[src/rtl/nibble_add_pkg.sv]
// Shared definitions for the nibble-serial adder controller.
//   state_t   : controller FSM encoding (IDLE, RUN, DONE)
//   NIB_W     : width of the adder slice in bits
//   idx_w()   : width of the nibble index counter, clog2(n) but at least 1
package nibble_add_pkg;

  localparam int NIB_W = 4;

  typedef enum logic [1:0] {
    ST_IDLE = 2'd0,
    ST_RUN  = 2'd1,
    ST_DONE = 2'd2
  } state_t;

  function automatic int idx_w(input int n);
    return (n <= 1) ? 1 : $clog2(n);
  endfunction

endpackage

[src/rtl/nibble_add_slice.sv]
// Purely combinational 4-bit ripple-carry adder slice.
// Ports:
//   a, b : 4-bit addends
//   cin  : carry into bit 0
//   s    : 4-bit sum
//   cout : carry out of bit 3
module nibble_add_slice
  import nibble_add_pkg::*;
(
  input  logic [NIB_W-1:0] a,
  input  logic [NIB_W-1:0] b,
  input  logic             cin,
  output logic [NIB_W-1:0] s,
  output logic             cout
);

  // w_c[i] is the carry into bit i; w_c[NIB_W] is the slice carry-out.
  logic [NIB_W:0] w_c;

  assign w_c[0] = cin;

  for (genvar i = 0; i < NIB_W; i++) begin : g_fa
    assign s[i]     = a[i] ^ b[i] ^ w_c[i];
    assign w_c[i+1] = (a[i] & b[i]) | (w_c[i] & (a[i] ^ b[i]));
  end

  assign cout = w_c[NIB_W];

endmodule

[src/rtl/nibble_serial_add_ctrl.sv]
// WIDTH-bit adder that reuses one 4-bit slice over WIDTH/4 cycles,
// least-significant nibble first, with a registered carry between nibbles.
// Ports:
//   clk, rst     : clock, synchronous active-high reset
//   start_valid  : requester offers a, b, cin
//   start_ready  : controller idle and able to accept
//   a, b, cin    : operands, sampled only on accept
//   sum, cout    : registered result, held until the next operation starts
//   done_valid   : result available
//   done_ready   : consumer takes the result
//   busy         : operation in progress or result pending
//   nib_idx      : nibble being added this cycle (debug)
//   dbg_state    : FSM state encoding (debug)
//
// Handshakes: a transfer happens on a rising edge where valid && ready are
// both high. start_ready is high exactly in IDLE; done_valid is high exactly
// in DONE and stays high, with sum/cout stable, until done_ready is seen.
// start_valid outside IDLE and done_ready outside DONE are ignored.
//
// WIDTH must be a multiple of 4 and at least 4.
module nibble_serial_add_ctrl
  import nibble_add_pkg::*;
#(
  parameter int WIDTH = 16
) (
  input  logic                         clk,
  input  logic                         rst,
  input  logic                         start_valid,
  output logic                         start_ready,
  input  logic [WIDTH-1:0]             a,
  input  logic [WIDTH-1:0]             b,
  input  logic                         cin,
  output logic [WIDTH-1:0]             sum,
  output logic                         cout,
  output logic                         done_valid,
  input  logic                         done_ready,
  output logic                         busy,
  output logic [idx_w(WIDTH/4)-1:0]    nib_idx,
  output logic [1:0]                   dbg_state
);

  localparam int NIB  = WIDTH / NIB_W;
  localparam int IDXW = idx_w(NIB);

  state_t            r_state;
  logic [WIDTH-1:0]  r_op_a;
  logic [WIDTH-1:0]  r_op_b;
  logic              r_carry;
  logic [WIDTH-1:0]  r_sum;
  logic              r_cout;
  logic              r_done_valid;
  logic              r_busy;
  logic [IDXW-1:0]   r_nib_idx;

  logic [NIB_W-1:0]  w_slice_s;
  logic              w_slice_co;
  logic [WIDTH-1:0]  w_sum_shift;
  logic              w_last;

  nibble_add_slice u_slice (
    .a    (r_op_a[NIB_W-1:0]),
    .b    (r_op_b[NIB_W-1:0]),
    .cin  (r_carry),
    .s    (w_slice_s),
    .cout (w_slice_co)
  );

  // New nibble enters at the MSB end; after NIB steps the first nibble has
  // walked down to bits [3:0], so the result lands already aligned.
  if (NIB == 1) begin : g_one_nib
    assign w_sum_shift = w_slice_s;
  end else begin : g_multi_nib
    assign w_sum_shift = {w_slice_s, r_sum[WIDTH-1:NIB_W]};
  end

  assign w_last = (r_nib_idx == IDXW'(NIB - 1));

  always_ff @(posedge clk) begin
    if (rst) begin
      r_state      <= ST_IDLE;
      r_op_a       <= '0;
      r_op_b       <= '0;
      r_carry      <= 1'b0;
      r_sum        <= '0;
      r_cout       <= 1'b0;
      r_done_valid <= 1'b0;
      r_busy       <= 1'b0;
      r_nib_idx    <= '0;
    end else begin
      case (r_state)
        ST_IDLE: begin
          if (start_valid) begin
            r_op_a    <= a;
            r_op_b    <= b;
            r_carry   <= cin;
            r_nib_idx <= '0;
            r_busy    <= 1'b1;
            r_state   <= ST_RUN;
          end
        end
        ST_RUN: begin
          r_sum   <= w_sum_shift;
          r_op_a  <= r_op_a >> NIB_W;
          r_op_b  <= r_op_b >> NIB_W;
          r_carry <= w_slice_co;
          if (w_last) begin
            // Index parks at 0 so DONE/IDLE always show a clean value.
            r_cout       <= w_slice_co;
            r_nib_idx    <= '0;
            r_done_valid <= 1'b1;
            r_state      <= ST_DONE;
          end else begin
            r_nib_idx <= r_nib_idx + IDXW'(1);
          end
        end
        ST_DONE: begin
          if (done_ready) begin
            r_done_valid <= 1'b0;
            r_busy       <= 1'b0;
            r_state      <= ST_IDLE;
          end
        end
        default: begin
          r_state      <= ST_IDLE;
          r_done_valid <= 1'b0;
          r_busy       <= 1'b0;
        end
      endcase
    end
  end

  assign start_ready = (r_state == ST_IDLE);
  assign sum         = r_sum;
  assign cout        = r_cout;
  assign done_valid  = r_done_valid;
  assign busy        = r_busy;
  assign nib_idx     = r_nib_idx;
  assign dbg_state   = r_state;

endmodule

[config.mk]
export PLATFORM = ihp-sg13g2
export DESIGN_NAME = nibble_serial_add_ctrl
export DESIGN_NICKNAME = d
export VERILOG_FILES = /design/src/rtl/nibble_add_pkg.sv /design/src/rtl/nibble_add_slice.sv /design/src/rtl/nibble_serial_add_ctrl.sv
export SDC_FILE = /design/constraint.sdc
export NUM_CORES = 1
export LEC_CHECK = 0
export ABC_AREA = 0
export BUFFER_PORTS_ARGS = -buffer_cell sg13g2_buf_2
export CORE_ASPECT_RATIO = 1.4
export CORE_MARGIN = 20
export CORE_UTILIZATION = 47
export CTS_CLUSTER_DIAMETER = 40
export DETAILED_ROUTE_END_ITERATION = 10
export PLACE_DENSITY_LB_ADDON = 0.12
export SLEW_MARGIN = 25
export SYNTH_ARGS = -nofsm -noshare
export SYNTH_HDL_FRONTEND = slang
export SYNTH_SLANG_ARGS = --single-unit
[constraint.sdc]
create_clock -name clk -period 0.8 [get_ports clk]
set_input_delay 0.16 -clock clk [delete_from_list [all_inputs] [get_ports clk]]
set_output_delay 0.16 -clock clk [all_outputs]
set_load 0.05 [all_outputs]
==> results of run 1 <==
==> power breakdown <==
part / internal [mW] / total, mW / switching (mW)
Clock: 0.500 / 1.12 / 0.619
Combinational: 0.593 / 1.11 / 0.522
Sequential: 3.94 / 4.01 / 0.0774
Total: 5.03 / 6.25 / 1.22
==> final cells by class <==
cell class | count | area [µm²] | share of cell area, %
repair buffers | 154 | 2433 | 28.76
clock buffers | 15 | 174.2 | 2.059
flip-flops and latches | 56 | 2762 | 32.65
tie cells | 56 | 406.4 | 4.805
multi-input cells | 246 | 2660 | 31.45
inverters | 4 | 23.59 | 0.2789
==> sequential cells by signal, summed over array words and instances (netlist names) <==
name / count
busy: 1
sum: 16
r_carry: 1
r_op_a: 16
nib_idx: 2
cout: 1
done_valid: 1
dbg_state: 2
r_op_b: 16
==> placed cells by master (no fill, tap or decap) <==
cell type,Yosys,final
a22oi_1,10,10
a21oi_1,72,20
inv_1,3,3
nor2b_2,2,3
nor2b_1,3,2
nor2_2,1,11
nand2_2,0,58
a221oi_1,2,2
or3_2,1,1
dfrbpq_2,0,10
nor4_2,1,1
nor2_1,47,37
and2_1,2,2
tiehi,1,56
buf_8,7,32
and3_1,2,2
o21ai_1,5,5
dfrbpq_1,56,46
buf_1,7,47
nand2_1,81,23
a21o_1,1,1
nand3_1,3,3
or3_1,1,1
a21oi_2,1,53
nor3_2,0,1
buf_16,0,16
nand2b_1,1,1
buf_4,4,21
xnor2_1,6,6
nand3b_1,3,3
buf_2,6,53
inv_2,1,1
==> metrics by stage <==
| stage | area (µm²) | std cells |
|---|---|---|
| floorplan | 6194 | 386 |
| global placement | 6946 | 498 |
| detailed placement | 6946 | 498 |
| CTS | 7454 | 521 |
| global route | 8459 | 531 |
| finish | 8459 | 531 |
==> per-layer routing <==
layer | share of wire, % | up-vias | track usage, %
Metal1 | - | 1493 | -
Metal4 | 3.4 | 0 | 0
Metal3 | 35 | 45 | 9.595
Metal5 | 0 | - | 0
Metal2 | 62 | 1195 | 20.18
==> kinds of logic (layout without fill, tap and decap cells) <==
| family | count (synthesis) | count (layout) | share of synthesized area, % |
|---|---|---|---|
| other | 1 | 56 | 0.1390 |
| xor gates and xnor gates | 6 | 6 | 1.668 |
| AOI/OAI and AO/OA | 91 | 91 | 16.53 |
| and+or+nand+nor | 149 | 149 | 22.38 |
| DFF | 56 | 56 | 52.54 |
| buffers and inverters | 28 | 173 | 6.741 |
==> worst min-delay path, stage by stage <==
cell and delay, ps:
buf_2 60, a22oi_1 60, nor2_1 40
==> final timing paths <==
path | from | slack [ps] | endpoint | depth (start not counted)
worst max-delay path | dbg_state[0] | -230 | r_carry | 6
worst min-delay path | a[15] | 100 | r_op_a[15] | 3
worst max register to register | dbg_state[0] | -230 | r_carry | 6
worst min register to register | r_op_b[4] | 310 | r_op_b[4] | 2
==> repair_timing <==
item                       in CTS  in global routing
resized for setup              48                137
setup endpoints to repair      60                 76
setup buffers                   9                 11
pin swaps                      13                 32
==> impl_results.md, run 1 <==
* Period utilisation layout at 128.2%
* Metal4 Wirelength at 403 µm
* Data arrival, critical path at roughly 1100 ps
* WL final at 11930 µm
* Ys flop type: dfrbpq_1
* Warnings, synthesis at 1
* Starting Density at 48.61%
* Slew headroom at about 93%
* # Max-Cap Violations at 0
* Crit-path max cell delay at 200 ps
* Hold WC Path Type: input port to register
* CTS clock-pin slew for the worst setup and hold paths at 50 ps
* Crit path max fanout at 5
* Row Count at 32
* Share of cells above drive strength 1 at 49.15%
* Die H at 164.7 µm
* First-pass detailed-route iteration total at 4
* Sequential share of the synthesized area at 52.54%
* Leakage at 227.8 nW
* RSZ-0062 raised after global routing: true
* Initial antenna violation count at 0
* Fmax at 0.9748 GHz
* CP top delay family: compound AO/OA/AOI/OAI gates
* Diodes inserted at 0
* CP max-delay cell: dfrbpq_2
* Seq cells post-synth at 56
* Max-fanout violation count at 0
* Via count at between 2000 and 3000
* Vias/cell at 5.147
* IO Port Bufs at 60
* Failing checks: negative setup slack
* Final Hold Violating Endpoints at 0
* Cell Chain, Critical Path: buf_1, o21ai_1, buf_4, a22oi_1, nor2b_1, a221oi_1
* Metal3 wire length at 4132 µm
* Die Area at ~21000 µm²
* Tap cell instance count at 0
* Post-place setup slack at -154.8 ps
* Largest net degree at the start of global routing at 9
* Count of clock tree sinks at 56
* Routability cong. at ~0.5
* First-pass GRT wire length at around 17000 µm
* Final ANT Viol Nets at 0
* Tmin final at 1026 ps
* Max-slew violations at 0
* Final Util at between 70 and 80%
* Fillers at 431
* Count leader, synth: nand2_1
* Vias in the first global route at between 2000 and 3000
* Dpl hpwl at 8379 µm
* Detailed router's first-iteration violation count at 133
* Cell taking the most area after synthesis: dfrbpq_1
* CTS tree: done
* Worst-Skew Late Latency at 240 ps
* Drt wl/cell at 22.47 µm
* Clk buf depth at 2
* Tightest Pin Transition at 169.2 ps
* Synthesized area at 5222 µm²
* Synth cell count leaders: nand2_1, a21oi_1, dfrbpq_1, nor2_1, a22oi_1
* Unique masters post-synth at 29
* Remaining Overflow, GRT at 0
* Metal2 wire length at about 7400 µm
* # IOs at 61
* Power per cell area at 738.4 nW/µm²
* CP Launch Type: register
* Mapped Cells at about 330
* Run status: complete, but fails checks
* Die Span X at ~130 µm
* CTS root buf: buf_4
* Core ar. at ~11000 µm²
* Hold slack at 100.0 ps
* Top cells by area in the synthesized netlist: dfrbpq_1, a21oi_1, nand2_1
* Post-layout worst setup margin at -225.8 ps
* Final setup viols at 60
* Element type at the critical path end: register
* Cts hold-fix bufs at 0
* Peak supply drop at between 5 and 6 mV
* Total GRT Usage at 7.143%
* Clock Skews at 6.060 ps
* Setup TNS at -8511 ps
* Layout area overhead at 61.99%
* Crit path buffers/inverters at 2
* DR DRC count at 0
* Yosys top cell area share at 52.54%
* H-Tree Depth at 3
* Avg Cell Area, Syn at 15.78 µm²
* Num CTS Buffers at 9
* Crit path kind: register to register
* CP Data Required Time at 910 ps
* Tot Pwr at 6.246 mW
* Final nets at 564
No activity file was read; power rests on OpenSTA's default activity.
==> run 2: changes to the inputs <==
==> constraint.sdc (replaced) <==
create_clock -name clk -period 1.2 [get_ports clk]
set_input_delay 0.24 -clock clk [delete_from_list [all_inputs] [get_ports clk]]
set_output_delay 0.24 -clock clk [all_outputs]
set_load 0.05 [all_outputs]
==> run 2 against run 1 <==
Effect of this change:
- the flow now finishes without violations
- cell count down 12%
- worst setup slack better by 320 ps
- wire length decreased by 20%
- count of clock-buffer cells in the layout shrank 6
- sequential power decreased by 34%
- critical path depth fell by 4
- core utilization decreased by 19 points
- sequential share of layout area grew 10 points
- power is 40% lower
- via count is 11% lower
- non-clock buffer count decreased by 56
- largest cell class unchanged
==> impl_results.md, run 2 (synthesis gave the netlist of run 1 again) <==
* Run status: finished, final reports clean
* Crit path max fanout at 7
* WL final at 9523 µm
* First-pass GRT wire length at 15520 µm
* Fillers at 650
* Leakage at around 290 nW
* Tightest Pin Transition at 314.7 ps
* Power per cell area at 585.2 nW/µm²
* IO Port Bufs at 60
* Detailed router's first-iteration violation count at 91
* CTS root buf: buf_4
* Count of clock tree sinks at 56
* RSZ-0062 raised after global routing: false
* H-Tree Depth at 3
* Die Span X at 129.1 µm
* CTS tree: done
* Tot Pwr at ~3.7 mW
* First-pass detailed-route iteration total at 4
* Slew headroom at 87.45%
* Vias in the first global route at 2530
* Vias/cell at ~5.2
* CP Data Required Time at about 960 ps
* Core ar. at roughly 11000 µm²
* Tap cell instance count at 0
* Worst Setup SP: dbg_state[1]
* Die H at roughly 160 µm
* Max-slew violations at 0
* Postcts setup bufs at 0
* Most frequent cells in the layout: nand2_1, a21oi_1, buf_2
* Hold path startpoint: b[15]
* R2R depth at 6
* Element type at the critical path end: output pin
* DR DRC count at 0
* Commonest non-fill, non-tap cell in the layout: nand2_1
* Peak supply drop at 5.112 mV
* Crit path kind: register to output pin
* PostCTS Resize Cnt at 0
* Die Area at 21260 µm²
* Max-fanout violation count at 0
* Diodes inserted at 0
* Final ANT Viol Nets at 0
* Hold WC Path Type: input port to register
* Num CTS Buffers at 9
* Share of cells above drive strength 1 at 20.26%
* Total GRT Usage at 6.487%
* Final setup viols at 0
* Period utilisation layout at 92.21%
* CP Launch Type: register
* Final nets at 508
* Tmin final at 1107 ps
* # Max-Cap Violations at 0
* Remaining Overflow, GRT at 0
* Starting Density at 48.61%
* Worst r2r src: dbg_state[0]
* CTS clock-pin slew for the worst setup and hold paths at 50 ps
* WHS Path Cells at 3
* Final Hold Violating Endpoints at 0
* Layout area overhead at 22.24%
* Data arrival, critical path at ~870 ps
* Largest net degree at the start of global routing at 9
* Worst-Skew Late Latency at 240 ps
* Cts hold-fix bufs at 0
* Hold slack at 181.9 ps
* Dpl hpwl at ~8000 µm
* Clock Skews at 8.316 ps
* Post-layout worst setup margin at a little over 90 ps
* Fin cells at 469
* # IOs at 61
* Initial antenna violation count at 0
* Fmax at 0.9037 GHz
* Via count at 2428
* Routability cong. at 0.4910
* Clk buf depth at 2
* Row Count at 32
* Post-place setup slack at 27.00 ps
* Drt wl/cell at 20.30 µm
* Placed cell count at 460
* Setup TNS at 0 ps
-- run 2: final cells by class --
cell class | count | area [µm²] | area share [%]
repair buffers | 98 | 956.2 | 14.98
inverters | 4 | 23.59 | 0.3695
flip-flops and latches | 56 | 2743 | 42.98
multi-input cells | 246 | 2123 | 33.26
tie cells | 56 | 406.4 | 6.367
clock buffers | 9 | 130.6 | 2.047
-- run 2: worst paths after layout --
path / endpoint / slack [ps]
hold reg to reg: sum[3] / 300
hold / removal: r_op_b[15] / 180
setup reg to reg: r_op_a[11] / 120
setup / recovery: dbg_state[1] / 90
-- run 2: routing by layer --
metal / vias up / global-route usage, % / part of all wire [%] / routed length [µm]
Metal1: 1368 / - / - / -
Metal4: 0 / 0 / 0.86 / 82
Metal5: - / 0 / 0 / 0
Metal3: 16 / 9.130 / 40 / 3805
Metal2: 1044 / 17.79 / 59 / 5634
-- run 2: report_power, final --
part	switching (mW)	internal, mW	total, mW
sequential	0.0420	2.62	2.66
clock	0.388	0.277	0.665
combinational	0.240	0.168	0.408
-- run 2: worst max-delay path, cell delays in order, from the launching register on --
cell,delay (ps)
dfrbpq_1,280
buf_1,180
buf_2,180
-- run 2: metrics by stage --
step	instance area [µm²]	util (%)
finish	6383	59.43
global route	6383	59.43
CTS	6383	59.43
detailed placement	6252	58.21
global placement	6252	58.21
floorplan	5625	-
==> run 3: changes to the inputs <==
--- a/config.mk
+++ b/config.mk
@@ -13,6 +13,7 @@
 export CTS_CLUSTER_DIAMETER = 40
 export DETAILED_ROUTE_END_ITERATION = 10
 export PLACE_DENSITY_LB_ADDON = 0.12
+export REMOVE_ABC_BUFFERS = 1
 export SLEW_MARGIN = 25
 export SYNTH_ARGS = -nofsm -noshare
 export SYNTH_HDL_FRONTEND = slang
==> run 3 against run 2 <==
Effect of this change:
- global-route usage up 0.092 points
- largest power group unchanged
- critical path type unchanged
- fmax down 0.34%
- cell count down 0.21%
==> impl_results.md, run 3 (synthesis gave the netlist of run 1 again) <==
* Detailed router's first-iteration violation count at 87
* Vias in the first global route at 2530
* Remaining Overflow, GRT at 0
* First-pass detailed-route iteration total at 4
* Die Span X at 129.1 µm
* Tmin final at 1110 ps
* Multi-input logic area at between 2000 and 2500 µm²
* Max-slew violations at 0
* Run status: finished, final reports clean
* Starting Density at 48.61%
* Element type at the critical path end: output pin
* Clock Skews at 7.314 ps
* # Max-Cap Violations at 0
* Die Area at 21260 µm²
* Period utilisation layout at 92.53%
* Slew headroom at 91.99%
* Num CTS Buffers at 9
* Die H at roughly 160 µm
* Final ANT Viol Nets at 0
* CP Launch Type: register
* Layout area overhead at 21.40%
* Crit path kind: register to output pin
* Dpl hpwl at 7582 µm
* Power per cell area at 588.7 nW/µm²
* Largest net degree at the start of global routing at 9
* Fmax at 0.9007 GHz
* Routability cong. at about 0.50
* Total GRT Usage at 6.579%
* Tightest Pin Transition at between 200 and 250 ps
* Leakage at between 200 and 300 nW
* Row Count at 32
* CTS root buf: buf_4
* Diodes inserted at 0
* Hold WC Path Type: input port to register
* H-Tree Depth at 3
* Crit path max fanout at 8
* Max-fanout violation count at 0
* Tap cell instance count at 0
* # IOs at 61
* Fillers at 635
* Via count at 2407
* IO Port Bufs at 60
* Share of cells above drive strength 1 at 19.23%
* WL final at 9739 µm
* Final nets at 507
* Drt wl/cell at 20.81 µm
* Worst-Skew Late Latency at 240 ps
* Most frequent cells in the layout: nand2_1, a21oi_1, buf_2
* Commonest non-fill, non-tap cell in the layout: nand2_1
* Core ar. at 10740 µm²
* First-pass GRT wire length at 15530 µm
* CTS clock-pin slew for the worst setup and hold paths at ~60 ps
* Final setup viols at 0
* Register Area at approximately 2700 µm²
* Final Hold Violating Endpoints at 0
* Vias/cell at between 5 and 6
* R2R setup slack at 150 ps
* Tot Pwr at 3.732 mW
* Post-layout worst setup margin at 89.69 ps
* Post-place setup slack at 107.7 ps
* Peak supply drop at between 10 and 15 mV
* Data arrival, critical path at 870 ps
* Clk buf depth at 2
* Setup TNS at 0 ps
* Count of clock tree sinks at 56
* CTS tree: done
* Final Util at 59.02%
* DR DRC count at 0
* Cts hold-fix bufs at 0
* Initial antenna violation count at 0
* CP Data Required Time at 960 ps
* RSZ-0062 raised after global routing: false
run 3: changes by cell type in the layout (fill, tap and decap cells not counted):
cell      delta
buf_8        -1
dfrbpq_1     -2
buf_1        +5
nor2_2       -1
dfrbpq_2     +2
buf_2        -3
nor2_1       +1
buf_4        -2
run 3: what timing repair did:
action,in CTS,in global routing
gates resized for setup,0,3
setup buffers,0,1
setup endpoints to repair,0,11
endpoints found under the hold margin,0,0
run 3: cell type report:
class / instances / area share, %
Inverter: 4 / 0.3721
Timing Repair Buffer: 97 / 14.40
Clock buffer: 9 / 2.061
Sequential cell: 56 / 43.33
Multi-Input combinational cell: 246 / 33.43
Tie cell: 56 / 6.411
run 3: layer usage:
layer,vias to the layer above,routed length (µm),global-route usage (%)
Metal5,-,0,0
Metal4,0,156,0
Metal1,1362,-,-
Metal2,1022,5712,17.99
Metal3,23,3870,9.302
run 3: path summary, 6_finish.rpt:
kind	start	to	cells past startpoint
max	dbg_state[1]	start_ready	3
min	rst	dbg_state[1]	2
max reg2reg	dbg_state[1]	r_op_b[6]	7
min reg2reg	sum[3]	sum[3]	2
run 3: where the power goes:
| group | total, mW | switching [mW] | internal [mW] |
|---|---|---|---|
| registers | 2.66 | 0.0418 | 2.62 |
| logic | 0.398 | 0.239 | 0.159 |
| clock network | 0.671 | 0.394 | 0.277 |
| total | 3.73 | 0.675 | 3.06 |
run 3: worst max-delay path, cell delays in order, from the launching register on:
cell      delay, ps
dfrbpq_2        230
buf_1           120
nor2_1          100
buf_2           170
run 3: metrics by stage:
| step | std cells | cell area [µm²] | hold slack (ps) |
|---|---|---|---|
| 2_1_floorplan | 362 | 5293 | 283.2 |
| 3_3_place_gp | 458 | 6196 | 286.6 |
| 3_5_place_dp | 458 | 6196 | 290.2 |
| 4_1_cts | 467 | 6327 | 127.3 |
| 5_1_grt | 468 | 6340 | 114.3 |
| 6_report | 468 | 6340 | 133.3 |
